$ cat src/rtl/sb_i2c_pkg.sv
// Shared types for the SB_I2C command sequencer: ops, status codes, FSM states
// and the SB_I2C hard-IP register offsets (low address nibble).
package sb_i2c_pkg;

    typedef enum logic [1:0] {
        OP_WRITE    = 2'd0,
        OP_READ     = 2'd1,
        OP_POLL     = 2'd2,
        OP_WAIT_IRQ = 2'd3
    } op_e;

    typedef enum logic [1:0] {
        ST_OK             = 2'd0,
        ST_ACK_TMO        = 2'd1,
        ST_POLL_EXHAUSTED = 2'd2,
        ST_BAD_OP         = 2'd3
    } status_e;

    typedef enum logic [2:0] {
        S_IDLE   = 3'd0,
        S_STROBE = 3'd1,
        S_GAP    = 3'd2,
        S_RESP   = 3'd3,
        S_WAIT   = 3'd4
    } state_e;

    localparam logic [3:0] I2CSADDR = 4'h3;
    localparam logic [3:0] I2CINTSR = 4'h6;
    localparam logic [3:0] I2CINTCR = 4'h7;
    localparam logic [3:0] I2CCR1   = 4'h8;
    localparam logic [3:0] I2CCMDR  = 4'h9;
    localparam logic [3:0] I2CBRLSB = 4'hA;
    localparam logic [3:0] I2CBRMSB = 4'hB;
    localparam logic [3:0] I2CSR    = 4'hC;
    localparam logic [3:0] I2CTXDR  = 4'hD;
    localparam logic [3:0] I2CRXDR  = 4'hE;
    localparam logic [3:0] I2CGCDR  = 4'hF;

    function automatic logic poll_hit(input logic [7:0] data, input logic [7:0] mask,
                                      input logic [7:0] match);
        return ((data & mask) == (match & mask));
    endfunction

endpackage

$ cat src/rtl/sb_i2c_cmd_seq.sv
// System-bus master for the SB_I2C hard IP: runs WRITE/READ/POLL commands as
// strobe/ack cycles. Optional WAIT_IRQ op enabled by SB_I2C_CMD_SEQ_IRQ_WAIT_EN.
//
// Handshakes: cmd is taken on a rising edge where cmd_valid && cmd_ready; rsp is
// retired on a rising edge where rsp_valid && rsp_ready. A raised valid holds its
// payload stable until that edge; ready never depends combinationally on valid.
module sb_i2c_cmd_seq
    import sb_i2c_pkg::*;
#(
    parameter logic [3:0] BUS_ADDR74  = 4'b0011,
    parameter int         ACK_TIMEOUT = 64,
    parameter int         POLL_MAX    = 255,
    parameter int         POLL_GAP    = 4
) (
    input  logic       sbclki,
    input  logic       resetn,
    input  logic       cmd_valid,
    output logic       cmd_ready,
    input  logic [1:0] cmd_op,
    input  logic [3:0] cmd_reg,
    input  logic [7:0] cmd_wdata,
    input  logic [7:0] cmd_mask,
    output logic       rsp_valid,
    input  logic       rsp_ready,
    output logic [7:0] rsp_rdata,
    output logic [1:0] rsp_status,
    output logic       sbrwi,
    output logic       sbstbi,
    output logic [7:0] sbadri,
    output logic [7:0] sbdati,
    input  logic [7:0] sbdato,
    input  logic       sbacko,
    input  logic       i2cirq,
    output logic       busy,
    output state_e     dbg_state
);

    state_e     state_q, state_d;
    op_e        op_q, op_d;
    status_e    status_q, status_d;
    logic [7:0] wdata_q, wdata_d, mask_q, mask_d;
    logic [7:0] adr_q, adr_d, dati_q, dati_d, rdata_q, rdata_d;
    logic       stb_q, stb_d, rwi_q, rwi_d, acked_q, acked_d, rdy_en_q;
    logic [7:0] tmo_q, tmo_d, poll_q, poll_d;
    logic [3:0] gap_q, gap_d;

`ifdef SB_I2C_CMD_SEQ_IRQ_WAIT_EN
    logic [15:0] wait_q, wait_d;
    logic        irq_meta_q, irq_sync_q;

    always_ff @(posedge sbclki or negedge resetn) begin
        if (!resetn) begin
            irq_meta_q <= 1'b0;
            irq_sync_q <= 1'b0;
        end else begin
            irq_meta_q <= i2cirq;
            irq_sync_q <= irq_meta_q;
        end
    end
`else
    logic unused_irq;
    assign unused_irq = i2cirq;
`endif

    always_comb begin
        state_d  = state_q;
        op_d     = op_q;
        status_d = status_q;
        wdata_d  = wdata_q;
        mask_d   = mask_q;
        adr_d    = adr_q;
        dati_d   = dati_q;
        rdata_d  = rdata_q;
        stb_d    = stb_q;
        rwi_d    = rwi_q;
        acked_d  = acked_q;
        tmo_d    = tmo_q;
        poll_d   = poll_q;
        gap_d    = gap_q;
`ifdef SB_I2C_CMD_SEQ_IRQ_WAIT_EN
        wait_d   = wait_q;
`endif
        unique case (state_q)
            S_IDLE: begin
                if (cmd_valid && rdy_en_q) begin
                    op_d    = op_e'(cmd_op);
                    wdata_d = cmd_wdata;
                    mask_d  = cmd_mask;
                    adr_d   = {BUS_ADDR74, cmd_reg};
                    rdata_d = 8'h00;
                    tmo_d   = 8'd0;
                    poll_d  = 8'd0;
                    acked_d = 1'b0;
                    if (cmd_op == OP_WAIT_IRQ) begin
`ifdef SB_I2C_CMD_SEQ_IRQ_WAIT_EN
                        wait_d  = 16'd0;
                        state_d = S_WAIT;
`else
                        status_d = ST_BAD_OP;
                        state_d  = S_RESP;
`endif
                    end else begin
                        state_d = S_STROBE;
                        stb_d   = 1'b1;
                        rwi_d   = (cmd_op == OP_WRITE);
                        dati_d  = (cmd_op == OP_WRITE) ? cmd_wdata : 8'h00;
                    end
                end
            end
            S_STROBE: begin
                // After the ack edge we spend one cycle with the strobe low to
                // judge the captured byte; sbacko is not looked at in that cycle.
                if (acked_q) begin
                    if (op_q != OP_POLL || poll_hit(rdata_q, mask_q, wdata_q)) begin
                        status_d = ST_OK;
                        state_d  = S_RESP;
                    end else if (poll_q == 8'(POLL_MAX - 1)) begin
                        status_d = ST_POLL_EXHAUSTED;
                        state_d  = S_RESP;
                    end else begin
                        poll_d  = poll_q + 8'd1;
                        acked_d = 1'b0;
                        tmo_d   = 8'd0;
                        gap_d   = 4'd0;
                        if (POLL_GAP == 1) begin
                            stb_d = 1'b1;
                        end else begin
                            state_d = S_GAP;
                        end
                    end
                end else if (sbacko) begin
                    stb_d   = 1'b0;
                    acked_d = 1'b1;
                    if (op_q != OP_WRITE) begin
                        rdata_d = sbdato;
                    end
                end else if (tmo_q == 8'(ACK_TIMEOUT - 1)) begin
                    stb_d    = 1'b0;
                    rdata_d  = 8'h00;
                    status_d = ST_ACK_TMO;
                    state_d  = S_RESP;
                end else begin
                    tmo_d = tmo_q + 8'd1;
                end
            end
            S_GAP: begin
                // The judge cycle already counts as the first idle cycle.
                if (gap_q == 4'(POLL_GAP - 2)) begin
                    stb_d   = 1'b1;
                    tmo_d   = 8'd0;
                    state_d = S_STROBE;
                end else begin
                    gap_d = gap_q + 4'd1;
                end
            end
            S_RESP: begin
                if (rsp_ready) begin
                    state_d = S_IDLE;
                end
            end
`ifdef SB_I2C_CMD_SEQ_IRQ_WAIT_EN
            S_WAIT: begin
                if (irq_sync_q) begin
                    rdata_d  = 8'h00;
                    status_d = ST_OK;
                    state_d  = S_RESP;
                end else if (wait_q == 16'(ACK_TIMEOUT * POLL_MAX - 1)) begin
                    rdata_d  = 8'h00;
                    status_d = ST_ACK_TMO;
                    state_d  = S_RESP;
                end else begin
                    wait_d = wait_q + 16'd1;
                end
            end
`endif
            default: begin
                stb_d   = 1'b0;
                state_d = S_IDLE;
            end
        endcase
    end

    always_ff @(posedge sbclki or negedge resetn) begin
        if (!resetn) begin
            state_q  <= S_IDLE;
            op_q     <= OP_WRITE;
            status_q <= ST_OK;
            wdata_q  <= 8'h00;
            mask_q   <= 8'h00;
            adr_q    <= 8'h00;
            dati_q   <= 8'h00;
            rdata_q  <= 8'h00;
            stb_q    <= 1'b0;
            rwi_q    <= 1'b0;
            acked_q  <= 1'b0;
            tmo_q    <= 8'd0;
            poll_q   <= 8'd0;
            gap_q    <= 4'd0;
            rdy_en_q <= 1'b0;
`ifdef SB_I2C_CMD_SEQ_IRQ_WAIT_EN
            wait_q   <= 16'd0;
`endif
        end else begin
            state_q  <= state_d;
            op_q     <= op_d;
            status_q <= status_d;
            wdata_q  <= wdata_d;
            mask_q   <= mask_d;
            adr_q    <= adr_d;
            dati_q   <= dati_d;
            rdata_q  <= rdata_d;
            stb_q    <= stb_d;
            rwi_q    <= rwi_d;
            acked_q  <= acked_d;
            tmo_q    <= tmo_d;
            poll_q   <= poll_d;
            gap_q    <= gap_d;
            rdy_en_q <= 1'b1;
`ifdef SB_I2C_CMD_SEQ_IRQ_WAIT_EN
            wait_q   <= wait_d;
`endif
        end
    end

    assign cmd_ready  = rdy_en_q && (state_q == S_IDLE);
    assign rsp_valid  = (state_q == S_RESP);
    assign rsp_rdata  = rdata_q;
    assign rsp_status = status_q;
    assign sbstbi     = stb_q;
    assign sbrwi      = rwi_q;
    assign sbadri     = adr_q;
    assign sbdati     = dati_q;
    assign busy       = (state_q != S_IDLE);
    assign dbg_state  = state_q;

endmodule

$ cat config.mk
export PLATFORM = ihp-sg13g2
export DESIGN_NAME = sb_i2c_cmd_seq
export DESIGN_NICKNAME = d
export VERILOG_FILES = /design/src/rtl/sb_i2c_pkg.sv /design/src/rtl/sb_i2c_cmd_seq.sv
export SDC_FILE = /design/constraint.sdc
export NUM_CORES = 1
export LEC_CHECK = 0
export BUFFER_PORTS_ARGS = -buffer_cell sg13g2_buf_2
export CORE_MARGIN = 17
export CORE_UTILIZATION = 60
export DETAILED_ROUTE_END_ITERATION = 10
export GPL_TIMING_DRIVEN = 0
export MAX_ROUTING_LAYER = Metal4
export PLACE_DENSITY = 0.89
export SYNTH_ARGS = -nofsm -noshare
export SYNTH_HDL_FRONTEND = slang
export SYNTH_SLANG_ARGS = --single-unit
$ cat constraint.sdc
create_clock -name sbclki -period 2.3 [get_ports sbclki]
set_input_delay 0.46 -clock sbclki [delete_from_list [all_inputs] [get_ports sbclki]]
set_output_delay 0.46 -clock sbclki [all_outputs]
set_load 0.05 [all_outputs]
* Yosys cells after proc, flatten, opt, wreduce, memory -nomap -nowiden *
Cells that the tools add are included.

word-level totals
  register bits = 68
  input bits = 36
  output and inout bits = 34
  logic and storage cells = 123

cells by class
  add/subtract/negate cells = 3
  equal/unequal tests = 27
  mux-type cells = 54
  bitwise operators = 4
  reduce and logical (&&, ||, !) cells = 20

operators with widths
  operator             count
  $mux 8               15
  $pmux 8 s2           2
  $pmux 8 s3           1
  $ne 3x3->1 const B   7
  $ne 2x2->1 const B   10
  $reduce_and 5->1     4
  $mux 3               6
  $add 8x1->8 const B  2
  $and 8x8->8          2
  $mux 2               8
  $mux 4               4
  $mux 1               13
  $pmux 3 s4           1
  $reduce_and 6->1     2
  $eq 8x6->1 const B   1
  $eq 8x8->1           1
  $eq 8x8->1 const B   1
  $pmux 4 s2           1
  $reduce_and 7->1     1
  $eq 3x2->1 const B   2
  $reduce_bool 2->1    3
  $reduce_bool 3->1    2
  $add 4x1->4 const B  1
  $eq 4x2->1 const B   1
  other kinds (14)     17

* Logic depth before layout (Yosys ltp) *
Gate-level depths: netlist of run 1.

  depth in word-level cells = 6
  mapped depth = 7
  depth with buffers taken out = 5

* Worst setup path before layout of run 1 *
Ideal clock, no wire load.

  path type = flip-flop to flip-flop
  from = register state_q[0], in the netlist dbg_state[0]
  to = register rdata_q[7], in the netlist rsp_rdata[7]
  data arrival time = 1,169 ps
  setup slack = 1,008 ps
  cell stages (with the launch flop) = 8
  path buffers = 3
  clock period less this slack = 1,292 ps
  cells stage by stage = dfrbpq_1 > buf_8 > nor2b_2 > and2_1 > buf_8 > a221oi_1 > buf_4 > mux2_1

on the way
  cells in the longest elaborated chain, start to end = 3
  elaborated cells on any way between the ends = 9
  classes of those cells = eq/ne (5); mux (1); reduce/logical (3)

ends and longest elaborated chain
  item                                                  line                   text
  start, declared                                       sb_i2c_cmd_seq.sv:38   state_e state_q, state_d;
  start signal, assigned                                sb_i2c_cmd_seq.sv:204  state_q <= state_d;
  $eq 3x1->1 / $logic_not 3->1 (equally long branches)  sb_i2c_cmd_seq.sv:83   unique case (state_q)
  $ne 3x3->1 (no source line) (tied with other cells)   --
  $reduce_and 5->1 (no source line)                     --
  end signal, assigned                                  sb_i2c_cmd_seq.sv:211  rdata_q <= rdata_d;
  end, declared                                         sb_i2c_cmd_seq.sv:42   logic [7:0] adr_q, adr_d, dati_q, dati_d, rdata_q, rdata_d;

Parallel ways exist; a longest one is shown, timed or not.
A chain may end at the register's enable or synchronous reset.

* Worst setup path in the final report of run 1 *
  from = register state_q[1], in the netlist dbg_state[1]
  to = output port cmd_ready

on the way
  cells in the longest elaborated chain, start to end = 2

ends and longest elaborated chain
  item               line                   text
  $logic_not 3->1    sb_i2c_cmd_seq.sv:225  assign cmd_ready = rdy_en_q && (state_q == S_IDLE);
  $logic_and 1x1->1  sb_i2c_cmd_seq.sv:225
  end, declared      sb_i2c_cmd_seq.sv:18   output logic cmd_ready,

No other way between the ends.

==> run_summary.xml, run 1 <==
<?xml version="1.0" encoding="UTF-8"?>
<metrics>
  <group name="yosys">
    <metric name="count_of_different_cell_masters_after_synthesis" unit="">36</metric>
    <metric name="syn_avg_cell_area" unit="sq um">17.3</metric>
    <metric name="syn_inst" unit="">362</metric>
    <metric name="yosysWarningCount" unit="">1</metric>
    <metric name="synth.ff_latch_count" unit="">67</metric>
    <metric name="mappedNetlistArea" unit="sq um">6260</metric>
    <metric name="synth_seq_area_share" unit="%">52.5</metric>
  </group>
  <group name="die">
    <metric name="floorplan.io_pins" unit="">70</metric>
    <metric name="die_w" unit="microns">136</metric>
    <metric name="n_tap_cell" unit="">0</metric>
    <metric name="floorplan.rows" unit="">26</metric>
    <metric name="floorplan.core_area" unit="sq um">10000</metric>
    <metric name="initial_core_util" unit="%">62.6</metric>
    <metric name="die_y" unit="microns">136</metric>
    <metric name="fp.dieArea" unit="sq um">18500</metric>
  </group>
  <group name="flow_run">
    <metric name="drv.max_cap_violation_count" unit="">0</metric>
  </group>
  <group name="sta">
    <metric name="fin_crit" unit="ns">1.75</metric>
    <metric name="grt_setup_unrepaired" unit="">no</metric>
    <metric name="fin_skew" unit="ns">0.00652</metric>
    <metric name="timing.slew.headroom" unit="%">84.8</metric>
    <metric name="setup_tns" unit="ns">0</metric>
    <metric name="max_freq" unit="MHz">570</metric>
    <metric name="final_hold_viol_count" unit="">0</metric>
    <metric name="number_of_max_fanout_violations_in_the_final_report" unit="">1</metric>
    <metric name="timing.final.max_slew_violations" unit="">0</metric>
    <metric name="worst_slew_pin_slew" unit="ns">0.382</metric>
    <metric name="finalSetupViolCount" unit="">0</metric>
    <metric name="timing.final.crit_share" unit="%">76.3</metric>
  </group>
  <group name="detailed_routing">
    <metric name="dr_wl_metal4" unit="microns">991</metric>
    <metric name="drt-metal2-wl" unit="mm">7.17</metric>
    <metric name="detailedRoute.firstIterationViolations" unit="">263</metric>
    <metric name="detailroute.via_count" unit="">3128</metric>
    <metric name="firstDrtPassIters" unit="">4</metric>
    <metric name="post-route-drc-count" unit="">0</metric>
    <metric name="maxUsedRoutingLayer" unit="">Metal4</metric>
    <metric name="wl_per_cell" unit="microns">27.8</metric>
    <metric name="antenna_left" unit="">0</metric>
    <metric name="post_drt_via_cell_ratio" unit="">6.44</metric>
    <metric name="drt_wl_total" unit="mm">13.5</metric>
    <metric name="metal3WireLength" unit="mm">5.35</metric>
  </group>
  <group name="run_status">
    <metric name="status" unit="">complete, but fails checks</metric>
    <metric name="failed_checks" unit="">fanout limit</metric>
  </group>
  <group name="placed_design">
    <metric name="place.gp.congestion" unit="">0.632</metric>
    <metric name="placement.io_buffers" unit="">64</metric>
    <metric name="hpwlAfterDp" unit="mm">10.4</metric>
  </group>
  <group name="cts">
    <metric name="clock_root_buffer" unit="">sg13g2_buf_4</metric>
    <metric name="insertion_delay" unit="ns">0.33</metric>
    <metric name="post_cts.repair.setup_buffers" unit="">0</metric>
    <metric name="clock-sinks" unit="">67</metric>
    <metric name="cts.hold.buffers_added" unit="">0</metric>
    <metric name="cts_buffers" unit="">17</metric>
    <metric name="htree_num_levels" unit="">4</metric>
    <metric name="ctsResizeCount" unit="">0</metric>
    <metric name="ctsLongestPathBuffers" unit="">2</metric>
    <metric name="cts_tree" unit="">built</metric>
    <metric name="cts.reportedPaths.clkPinSlew" unit="ns">0.03</metric>
  </group>
  <group name="critical_path">
    <metric name="r2r-start" unit="">poll_q[0]</metric>
    <metric name="cp.buffers_inverters" unit="">3</metric>
    <metric name="timing.critical_path.fanout_max" unit="">8</metric>
    <metric name="r2r.worst_path.cells" unit="">8</metric>
    <metric name="timing.critical_path.to_type" unit="">output pin</metric>
    <metric name="regToRegEndpoint" unit="">poll_q[4]</metric>
    <metric name="critical_path.slowest_cell" unit="">sg13g2_dfrbpq_1</metric>
    <metric name="start_kind" unit="">flip-flop</metric>
    <metric name="rrSetupSlack" unit="ns">0.63</metric>
    <metric name="crit_path_cell_trace" unit="">buf_4 -&gt; buf_1 -&gt; nor2_1 -&gt; and2_1 -&gt; buf_2</metric>
    <metric name="crit_family" unit="">buffers and inverters</metric>
    <metric name="cp.required" unit="ns">1.84</metric>
    <metric name="critical_path_class" unit="">reg -&gt; out</metric>
    <metric name="cp_data_arrival_time" unit="ns">1.29</metric>
    <metric name="worst_path_largest_cell_delay" unit="ns">0.22</metric>
  </group>
  <group name="global_routing">
    <metric name="largest_net_degree_at_the_start_of_global_routing" unit="">17</metric>
    <metric name="number_of_global_route_vias_before_repair" unit="">3130</metric>
    <metric name="antenna_found_initial" unit="">0</metric>
    <metric name="grt_pass1_wl" unit="mm">21.3</metric>
    <metric name="globalRouteTotalUtil" unit="%">14.5</metric>
    <metric name="grt_total_ovfl" unit="">0</metric>
  </group>
  <group name="layout">
    <metric name="final_layout_size_suffix_gt1_share" unit="%">20.2</metric>
    <metric name="fill_cells" unit="">405</metric>
    <metric name="final_util" unit="%">75.2</metric>
    <metric name="synth_to_layout_area_growth" unit="%">20.2</metric>
    <metric name="layout_common_cells" unit="">68 x sg13g2_buf_2, 67 x sg13g2_dfrbpq_1, 41 x sg13g2_o21ai_1, 38 x sg13g2_buf_1, 37 x sg13g2_nand2_1</metric>
    <metric name="final_common_cell" unit="">sg13g2_buf_2</metric>
    <metric name="finalNetCount" unit="">511</metric>
    <metric name="antenna_cells" unit="">0</metric>
  </group>
  <group name="power">
    <metric name="p_per_area" unit="nW/um^2">668</metric>
    <metric name="power_leakage" unit="uW">0.213</metric>
    <metric name="vdd_drop_max" unit="uV">7420</metric>
  </group>
  <group name="worst_hold_path">
    <metric name="worst_hold_path.num_cells" unit="">2</metric>
    <metric name="worst_hold_path.endpoint" unit="">sbdati[0]</metric>
    <metric name="timing.hold.worst.start" unit="">sbdati[0]</metric>
    <metric name="hold_path.class" unit="">reg -&gt; reg</metric>
  </group>
</metrics>
## tightest hold or removal path: cells and delay by family, from the launching register on
kind	cells	cell delay (ns)
compound gates	1	0.04
simple gates	1	0.04
flops	1	0.18
## worst max path at each step
stage,startpoint,end,cells after the start
6_report,dbg_state[1],cmd_ready,5
3_3_place_gp,resetn,sbadri[4],1
5_1_grt,dbg_state[1],cmd_ready,5
4_1_cts,dbg_state[1],cmd_ready,5
3_5_place_dp,sbacko,rsp_rdata[4],8
2_1_floorplan,dbg_state[0],rsp_rdata[7],7
## cells by family after synthesis
family | Yosys count | share of synthesized area (%)
AND/OR/NAND/NOR | 151 | 22.2
flip-flops | 67 | 52.5
buffers and inverters | 40 | 5.45
AO/OA/AOI/OAI | 70 | 11.0
other | 2 | 0.232
XOR/XNOR | 9 | 2.09
multiplexers | 23 | 6.67
## per-layer routing
metal,vias up,track usage [%]
Metal1,1546,-
Metal2,1435,27.4
Metal3,147,15.0
Metal4,0,0.942
Metal5,-,-
## synth_stat cells (all sizes together)
cell type	count	share of area [%]
dfrbpq	67	52
o21ai	41	5.9
nand2	37	4.3
mux2	23	6.7
nor2	22	2.6
and2	21	3.0
buf	21	3.8
inv	19	1.7
a22oi	15	2.6
nor3	11	1.7
or2	11	1.6
nor4	10	1.9
a21oi	9	1.3
nand3	9	1.3
xor2	9	2.1
nand2b	7	1.1
nand4	5	0.87
and4	4	0.96
a221oi	3	0.70
and3	3	0.61
nand3b	3	0.61
nor2b	3	0.49
or3	3	0.64
a21o	2	0.41
or4	2	0.46
tiehi	1	0.12
tielo	1	0.12
## final cells by class
type	count	area [sq um]	share of cell area, %
Clock inverter	13	70.8	0.941
Timing Repair Buffer	92	784	10.4
Tie cell	4	29.0	0.386
Inverter	19	103	1.38
Clock buffer	17	392	5.21
Buffer	21	238	3.16
Multi-Input combinational cell	253	2620	34.8
Sequential cell	67	3280	43.7
## where the power goes
group	internal (uW)	total [uW]	switching, uW
sequential	2230	2510	274
combinational	642	1630	989
clock	540	883	343
total	3410	5020	1610
## stage by stage
| stage | setup WS, ns | hold WS [ns] | total power [uW] | instance area, sq um | std cells |
|---|---|---|---|---|---|
| after floorplan | 1.01 | 0.273 | 3600 | 6270 | 364 |
| after global placement | 0.790 | 0.272 | 4000 | 6850 | 428 |
| after detailed placement | 0.628 | 0.279 | 4120 | 7060 | 456 |
| after CTS | 0.531 | 0.288 | 5020 | 7520 | 486 |
| after global routing | 0.428 | 0.291 | 5260 | 7520 | 486 |
| final | 0.546 | 0.290 | 5020 | 7520 | 486 |
## registers in the layout (all words and copies together) (netlist names), 2 cells and up
name        count
mask_q          8
poll_q          8
rsp_rdata       8
sbdati          8
tmo_q           8
wdata_q         8
sbadri          5
gap_q           4
dbg_state       2
op_q            2
rsp_status      2
(Power assumes the default switching activity.)
==> inputs of run 2 (changes only) <==
ABC_AREA = 1   (was unset)
CORE_UTILIZATION = 56   (was 60)
PLACE_DENSITY = 0.84   (was 0.89)
clock period = 1.7 ns   (was 2.3 ns; I/O delays follow)
==> run_summary.xml, run 2 <==
<?xml version="1.0" encoding="UTF-8"?>
<metrics>
  <group name="power">
    <metric name="power_leakage" unit="uW">0.244</metric>
    <metric name="p_per_area" unit="nW/um^2">899</metric>
    <metric name="vdd_drop_max" unit="uV">7240</metric>
  </group>
  <group name="placed_design">
    <metric name="placement.io_buffers" unit="">65</metric>
    <metric name="place_area" unit="sq um">6930</metric>
    <metric name="place.gp.congestion" unit="">0.648</metric>
    <metric name="hpwlAfterDp" unit="mm">9.45</metric>
  </group>
  <group name="layout">
    <metric name="fill_cells" unit="">521</metric>
    <metric name="multi_input_combinational_cell_area" unit="sq um">2470</metric>
    <metric name="synth_to_layout_area_growth" unit="%">20.7</metric>
    <metric name="final_common_cell" unit="">sg13g2_nand2_1</metric>
    <metric name="antenna_cells" unit="">0</metric>
    <metric name="finalNetCount" unit="">560</metric>
    <metric name="final_layout_size_suffix_gt1_share" unit="%">18.7</metric>
    <metric name="layout_common_cells" unit="">120 x sg13g2_nand2_1, 68 x sg13g2_buf_2, 67 x sg13g2_dfrbpq_1, 50 x sg13g2_inv_1</metric>
    <metric name="post_layout_instance_area" unit="sq um">7420</metric>
    <metric name="ff_latch_area" unit="sq um">3280</metric>
  </group>
  <group name="sta">
    <metric name="grt_setup_unrepaired" unit="">no</metric>
    <metric name="holdWs" unit="ns">0.173</metric>
    <metric name="setup_tns" unit="ns">0</metric>
    <metric name="timing.final.crit_share" unit="%">91.4</metric>
    <metric name="max_freq" unit="MHz">643</metric>
    <metric name="final_hold_viol_count" unit="">0</metric>
    <metric name="fin_crit" unit="ns">1.55</metric>
    <metric name="number_of_max_fanout_violations_in_the_final_report" unit="">1</metric>
    <metric name="fin_skew" unit="ns">0.00292</metric>
    <metric name="finalSetupViolCount" unit="">0</metric>
    <metric name="timing.slew.headroom" unit="%">86.3</metric>
    <metric name="worst_slew_pin_slew" unit="ns">0.344</metric>
    <metric name="timing.final.max_slew_violations" unit="">0</metric>
  </group>
  <group name="die">
    <metric name="floorplan.rows" unit="">27</metric>
    <metric name="die_y" unit="microns">139</metric>
    <metric name="die_w" unit="microns">139</metric>
    <metric name="floorplan.core_area" unit="sq um">10600</metric>
    <metric name="n_tap_cell" unit="">0</metric>
    <metric name="initial_core_util" unit="%">57.8</metric>
    <metric name="fp.dieArea" unit="sq um">19300</metric>
    <metric name="floorplan.io_pins" unit="">70</metric>
  </group>
  <group name="flow_run">
    <metric name="drv.max_cap_violation_count" unit="">0</metric>
  </group>
  <group name="detailed_routing">
    <metric name="post_drt_via_cell_ratio" unit="">5.78</metric>
    <metric name="wl_per_cell" unit="microns">23.0</metric>
    <metric name="firstDrtPassIters" unit="">5</metric>
    <metric name="drt_wl_total" unit="mm">12.3</metric>
    <metric name="detailroute.via_count" unit="">3094</metric>
    <metric name="post-route-drc-count" unit="">0</metric>
    <metric name="detailedRoute.firstIterationViolations" unit="">175</metric>
    <metric name="antenna_left" unit="">0</metric>
  </group>
  <group name="critical_path">
    <metric name="timing.critical_path.to_type" unit="">flip-flop</metric>
    <metric name="rrSetupSlack" unit="ns">0.15</metric>
    <metric name="cp_data_arrival_time" unit="ns">1.76</metric>
    <metric name="cp.required" unit="ns">1.90</metric>
    <metric name="timing.critical_path.fanout_max" unit="">8</metric>
    <metric name="critical_path_class" unit="">reg -&gt; reg</metric>
    <metric name="start_kind" unit="">flip-flop</metric>
  </group>
  <group name="yosys">
    <metric name="synth.ff_latch_count" unit="">67</metric>
    <metric name="count_leader_synth" unit="">sg13g2_nand2_1</metric>
    <metric name="ys_top_cells_by_area" unit="">sg13g2_dfrbpq_1 53%, sg13g2_nand2_1 14%, sg13g2_nand3_1 5.6%, sg13g2_o21ai_1 4.4%, sg13g2_nor2_1 3.8%</metric>
    <metric name="synth.largest_area_cell" unit="">sg13g2_dfrbpq_1</metric>
    <metric name="syn_avg_cell_area" unit="sq um">15.0</metric>
    <metric name="synth_seq_area_share" unit="%">53.4</metric>
    <metric name="syn_inst" unit="">410</metric>
    <metric name="count_of_different_cell_masters_after_synthesis" unit="">30</metric>
    <metric name="yosysWarningCount" unit="">1</metric>
    <metric name="mappedNetlistArea" unit="sq um">6150</metric>
    <metric name="synth_top_cells_by_count" unit="">120 x sg13g2_nand2_1, 67 x sg13g2_dfrbpq_1, 38 x sg13g2_nand3_1, 37 x sg13g2_inv_1, 32 x sg13g2_nor2_1</metric>
    <metric name="postSynth.topFlopCell" unit="">sg13g2_dfrbpq_1</metric>
    <metric name="synth_top_area_share" unit="%">53.4</metric>
  </group>
  <group name="cts">
    <metric name="cts_tree" unit="">built</metric>
    <metric name="cts.hold.buffers_added" unit="">0</metric>
    <metric name="clock_root_buffer" unit="">sg13g2_buf_4</metric>
    <metric name="clock-sinks" unit="">67</metric>
    <metric name="cts.reportedPaths.clkPinSlew" unit="ns">0.03</metric>
    <metric name="htree_num_levels" unit="">4</metric>
    <metric name="cts_buffers" unit="">17</metric>
    <metric name="ctsLongestPathBuffers" unit="">2</metric>
    <metric name="insertion_delay" unit="ns">0.33</metric>
  </group>
  <group name="global_routing">
    <metric name="antenna_found_initial" unit="">0</metric>
    <metric name="globalRouteTotalUtil" unit="%">12.5</metric>
    <metric name="number_of_global_route_vias_before_repair" unit="">3102</metric>
    <metric name="grt_pass1_wl" unit="mm">19.4</metric>
    <metric name="grt_total_ovfl" unit="">0</metric>
    <metric name="largest_net_degree_at_the_start_of_global_routing" unit="">17</metric>
  </group>
  <group name="run_status">
    <metric name="failed_checks" unit="">fanout limit</metric>
    <metric name="status" unit="">complete, but fails checks</metric>
  </group>
  <group name="worst_hold_path">
    <metric name="hold_path.class" unit="">in -&gt; reg</metric>
  </group>
</metrics>
## run 2: cell types whose count changed after synthesis, sizes merged, moves of 5 or more
| cell | before | now |
|---|---|---|
| or2 | 11 | 1 |
| mux2 | 23 | 11 |
| o21ai | 41 | 30 |
| inv | 19 | 40 |
| nand2 | 37 | 123 |
| nor4 | 10 | 1 |
| a22oi | 15 | 0 |
| nor2 | 22 | 36 |
| nand3 | 9 | 38 |
| xor2 | 9 | 1 |
| and2 | 21 | 1 |
| buf | 21 | 16 |
## run 2: stage by stage
step	util (%)	cells	setup slack, ns	power (uW)
2_1_floorplan	-	412	0.288	4780
3_3_place_gp	63.5	477	0.297	5350
3_5_place_dp	65.2	501	0.0715	5490
4_1_cts	69.5	531	0.0655	6700
5_1_grt	69.8	535	0.00471	7010
6_report	69.8	535	0.145	6670
## run 2: cells by family after synthesis
| kind of cell | share of synthesized area, % |
|---|---|
| AO/OA/AOI/OAI | 6.40 |
| XOR/XNOR | 0.472 |
| buffers and inverters | 6.29 |
| flip-flops | 53.4 |
| multiplexers | 3.25 |
| other | 0.236 |
| AND/OR/NAND/NOR | 30.0 |
## run 2: repair_timing
item,CTS,global route
resized for setup,0,1
setup buffers,0,4
endpoints found under the setup margin,0,6
## run 2: path summary, 6_finish.rpt
path | from | end | cells past startpoint
worst max-delay path | dbg_state[0] | rsp_rdata[5] | 13
worst min-delay path | cmd_mask[6] | mask_q[6] | 3
worst max register to register | dbg_state[0] | rsp_rdata[5] | 13
worst min register to register | sbrwi | sbrwi | 2
max in group asynchronous | resetn | sbadri[0] | 3
min in group asynchronous | resetn | tmo_q[7] | 2
## run 2: area by class of cell
type | instances | share of cell area, %
Sequential cell | 67 | 44.2
Multi-Input combinational cell | 285 | 33.2
Timing Repair Buffer | 93 | 10.7
Clock buffer | 17 | 5.28
Inverter | 40 | 3.06
Buffer | 16 | 2.15
Clock inverter | 13 | 0.954
Tie cell | 4 | 0.391
## run 2: worst max-delay path, cell delays in order (launching register included)
cell	delay [ns]
sg13g2_dfrbpq_1	0.20
sg13g2_buf_8	0.09
sg13g2_inv_1	0.05
sg13g2_nor2_2	0.14
sg13g2_inv_2	0.06
sg13g2_nor2_2	0.08
sg13g2_buf_2	0.15
sg13g2_a21oi_1	0.08
sg13g2_nand3_1	0.06
sg13g2_buf_4	0.12
sg13g2_buf_8	0.08
sg13g2_buf_1	0.17
sg13g2_nand2_1	0.08
sg13g2_o21ai_1	0.05
## run 2: report_power, final
| group | total (uW) | switching, uW | internal, uW |
|---|---|---|---|
| combinational | 2250 | 1490 | 756 |
| clock | 1180 | 453 | 731 |
| sequential | 3240 | 273 | 2970 |
| total | 6670 | 2220 | 4450 |
## run 2: metal layers
| metal | part of all wire, % | wire (microns) | up-vias | track usage (%) |
|---|---|---|---|---|
| Metal4 | 4.7 | 574 | 0 | 0.145 |
| Metal5 | 0 | 0 | - | - |
| Metal1 | - | - | 1609 | - |
| Metal2 | 55 | 6730 | 1380 | 23.9 |
| Metal3 | 41 | 4980 | 105 | 13.3 |
